File: src/rtl/display_scan_ctrl.sv
// display_scan_ctrl: multiplexed seven-segment digit scanner with dwell, digit masking and frame flag.
// Define SCAN_BLANK_EN to blank CAT for the first BLANK_CYCLES of every slot.
module display_scan_ctrl #(
  parameter int N_DIGITS     = 4,
  parameter int SEL_W        = $clog2(N_DIGITS),
  parameter int DWELL_CYCLES = 1,
  parameter int BLANK_CYCLES = 0,
  parameter int CAT_ACTIVE   = 1
) (
  input  logic                slow_clock,
  input  logic                reset,
  input  logic [N_DIGITS-1:0] digit_en,
  output logic [SEL_W-1:0]    SEL,
  output logic [N_DIGITS-1:0] CAT,
  output logic                frame_start
);
  localparam int CNT_W = DWELL_CYCLES > 1 ? $clog2(DWELL_CYCLES) : 1;
`ifdef SCAN_BLANK_EN
  localparam int BLANK_ON = 1;
`else
  localparam int BLANK_ON = 0;
`endif
  localparam int BLANK_N = BLANK_ON != 0 ? BLANK_CYCLES : 0;
  localparam logic ACT = CAT_ACTIVE != 0;
  logic [SEL_W-1:0] sel, nxt, j;
  logic [CNT_W-1:0] cnt;
  logic [N_DIGITS-1:0] hot;
  logic on;
  assign SEL = sel;
  // Descending search so the nearest enabled successor wins; sel itself is tried last.
  always_comb begin
    nxt = sel;
    j = '0;
    for (int k = N_DIGITS; k >= 1; k--) begin
      j = SEL_W'((int'(sel) + k) % N_DIGITS);
      if (digit_en[j]) nxt = j;
    end
  end
  always_ff @(posedge slow_clock) begin
    if (reset) begin
      sel <= '0;
      cnt <= '0;
      frame_start <= 1'b0;
    end else if (cnt == CNT_W'(DWELL_CYCLES - 1)) begin
      cnt <= '0;
      sel <= nxt;
      frame_start <= |digit_en && nxt <= sel;
    end else begin
      cnt <= cnt + CNT_W'(1);
      frame_start <= 1'b0;
    end
  end
  assign on = !reset && digit_en[sel] && !(int'(cnt) < BLANK_N);
  assign hot = on ? {1'b1, {(N_DIGITS-1){1'b0}}} >> sel : '0;
  assign CAT = ACT ? hot : ~hot;
endmodule
File: config.mk
export PLATFORM = asap7
export DESIGN_NAME = display_scan_ctrl
export DESIGN_NICKNAME = d
export VERILOG_FILES = /design/src/rtl/display_scan_ctrl.sv
export SDC_FILE = /design/constraint.sdc
export NUM_CORES = 1
export LEC_CHECK = 0
export BUFFER_PORTS_ARGS = -buffer_cell BUFx2_ASAP7_75t_R
export CAP_MARGIN = 40
export CORE_AREA = 2.5 2.5 6.6 6.8
export CORNER = BC
export DETAILED_ROUTE_END_ITERATION = 12
export DIE_AREA = 0 0 9.1 9.3
export SLEW_MARGIN = 40
export SYNTH_ARGS = -nofsm -noshare
export SYNTH_HDL_FRONTEND = slang
export SYNTH_SLANG_ARGS = --single-unit
File: constraint.sdc
# times in ps, capacitances in fF
create_clock -name slow_clock -period 170 [get_ports slow_clock]
set_input_delay 0 -clock slow_clock [delete_from_list [all_inputs] [get_ports slow_clock]]
set_output_delay 0 -clock slow_clock [all_outputs]
set_load 2 [all_outputs]
==> flow_metrics.env <==
export IMPL_status="complete, no violations"
export IMPL_grt_max_degree=8
export IMPL_ys_seq_elements=4
export IMPL_numClockSinks=4
export IMPL_worstMarginPinSlew_ps=55.30
export IMPL_wl_m2_um=42
export IMPL_syn_area_sq_um=5.395
export IMPL_cts_max_level=1
export IMPL_max_freq_mhz=6496
export IMPL_hold_path_class="input pin to flip-flop"
export IMPL_dp_hpwl_um=110.8
export IMPL_design_area_sq_um=7.377
export IMPL_rrSetupSlack_ps=16
export IMPL_arrival_ps=169
export IMPL_syn_num_nets=52
export IMPL_worstPathCellList="INVx6 > AND3x1 > OA21x2 > OR5x1 > OAI21x1"
export IMPL_cts_tree="done"
export IMPL_cp_start_kind="flip-flop"
export IMPL_grt_use_total_pct=1.970
export IMPL_period_share_pct=90.55
export IMPL_portBuffers=12
export IMPL_wl_um=124
export IMPL_cts_clk_slew_worst_paths_ps=7
export IMPL_period_minus_slack_ps=153.9
export IMPL_fillers=99
export IMPL_chipHeight_um=9.300
export IMPL_setup_tns_ps=0
export IMPL_wl_m3_um=55
export IMPL_dieArea_sq_um=84.63
export IMPL_worstSetupEndpointType="flip-flop"
export IMPL_wl_m4_um=17
export IMPL_core_area_sq_um=16.40
export IMPL_numCtsBuffers=3
export IMPL_gp_congestion=0.4462
export IMPL_most_common_layout_cells="16 x BUFx2, 6 x INVx1, 5 x AND3x1"
export IMPL_synthCells=46
export IMPL_pin_count=13
export IMPL_crit_fanout=6
export IMPL_p_leak_nw=4.472
export IMPL_max_cap_violations=0
export IMPL_final_common_cell="BUFx2"
export IMPL_overflow=0
export IMPL_crit_path_top_delay_cell="DFFHQNx1"
export IMPL_finalMaxSlewViolations=0
export IMPL_cp_required_ps=185
export IMPL_wl_per_cell_um=1.319
export IMPL_root_buffer="BUFx2"
export IMPL_cts_resized=0
export IMPL_diodes=0
export IMPL_drive_above_1_share_pct=46.88
export IMPL_grt_pass1_wl_um=209
export IMPL_via_per_inst=4.819
export IMPL_hold_viol_final=0
export IMPL_register_area_sq_um=1.166
export IMPL_power_density_mw_per_mm2=18670
export IMPL_grt_pass1_vias=457
export IMPL_worst_path_largest_cell_delay_ps=58
export IMPL_dieWidth_um=9.100
export IMPL_synth_flop_cell="DFFHQNx1"
export IMPL_seq_area_frac_synth_pct=21.62
export IMPL_postPlaceCellArea_sq_um=7.086
export IMPL_relSlewSlack_pct=82.72
export IMPL_area_delta_synth_final_pct=36.75
export IMPL_insertion_delay_ps=25
export IMPL_synthDistinctLibCells=26
export IMPL_fin_util_pct=44.98
export IMPL_hold_ws_ps=9.436
export IMPL_dpl_worst_slack_ps=12.80
export IMPL_first_pass_iters=2
export IMPL_ys_warnings_count=1
export IMPL_rows=15
export IMPL_setup_viol=0
export IMPL_setup_ws_ps=16.06
export IMPL_path_class="flip-flop to flip-flop"
export IMPL_drt_iter0_markers=14
export IMPL_rsz0062_at_grt="no"
export IMPL_postRouteAntennaNets=0
export IMPL_num_vias=453
export IMPL_start_util_pct=32.89
export IMPL_syn_mean_instance_area_sq_um=0.1173
export IMPL_fin_worst_skew_ps=0.8792
export IMPL_peakVddDrop_uv=3983
export IMPL_nets=72
export IMPL_async_flop_share_pct=0
export IMPL_multiInputGateArea_sq_um=3.251
export IMPL_cts_buffer_depth=2
export IMPL_drc=0
## cells by family after synthesis
kind of cell,share of synthesized area [%]
AO/OA/AOI/OAI,23.24
buffers and inverters,17.30
flip-flops,21.62
other,0.8108
AND/OR/NAND/NOR,37.03
## state kept, by name (all words and copies together) (netlist names)
register / flops
SEL: 2
cnt: 1
frame_start: 1
## worst paths after layout
path | cells past startpoint | start | to
max | 5 | SEL[0]$_SDFFE_PP0N_ | SEL[0]$_SDFFE_PP0N_
min | 4 | reset | SEL[0]$_SDFFE_PP0N_
max reg2reg | 5 | SEL[0]$_SDFFE_PP0N_ | SEL[0]$_SDFFE_PP0N_
min reg2reg | 2 | cnt$_SDFF_PP0_ | frame_start$_SDFF_PP0_
## Yosys cell counts, drive strengths merged (2+ instances only)
master	n	area (sq um)
INV	8	0.5249
AND3	5	0.4374
AO21	4	0.3645
DFFHQN	4	1.166
NOR2	4	0.3499
AND4	3	0.3353
BUF	2	0.4082
OAI21	2	0.2333
OR2	2	0.2333
## cell type report
type	instances	area share, %
clock buffer	3	2.964
multi-input combinational	31	44.07
inverter	8	7.115
timing repair buffer	17	17.59
tie	1	0.5929
tap	30	11.86
sequential	4	15.81
## timing repair
action	4_1_cts	5_1_grt
hold buffers	1	0
setup buffers	0	0
hold endpoints to repair	1	0
## per-layer routing
| metal | track usage [%] | share of wire [%] | vias to the layer above |
|---|---|---|---|
| M1 | - | - | 196 |
| M2 | 3.568 | 34 | 225 |
| M3 | 3.504 | 44 | 23 |
| M4 | 1.092 | 14 | 9 |
| M5 | 1.577 | 7.3 | 0 |
| M6 | 0 | 0 | 0 |
| M7 | 0 | 0 | - |
## through the flow
| stage | power, W | cells |
|---|---|---|
| after CTS | 0.0001384 | 94 |
| after floorplan | 0.00008843 | 46 |
| after global routing | 0.0001431 | 94 |
| final | 0.0001377 | 94 |
| after detailed placement | 0.0001005 | 90 |
| after global placement | 0.0001009 | 90 |
## report_power, final
group	internal [W]	switching, W
registers	0.0000398	0.00000598
clock network	0.0000232	0.0000144
logic	0.0000280	0.0000264
## worst max-delay path: cells and delay by family, from the launching register on
| family | cells | cell delay, ps |
|---|---|---|
| flops | 1 | 58 |
| simple gates | 2 | 51 |
| compound gates | 2 | 24 |
| buf+inv | 1 | 10 |
Note: power is estimated with default switching activity, not from simulation.
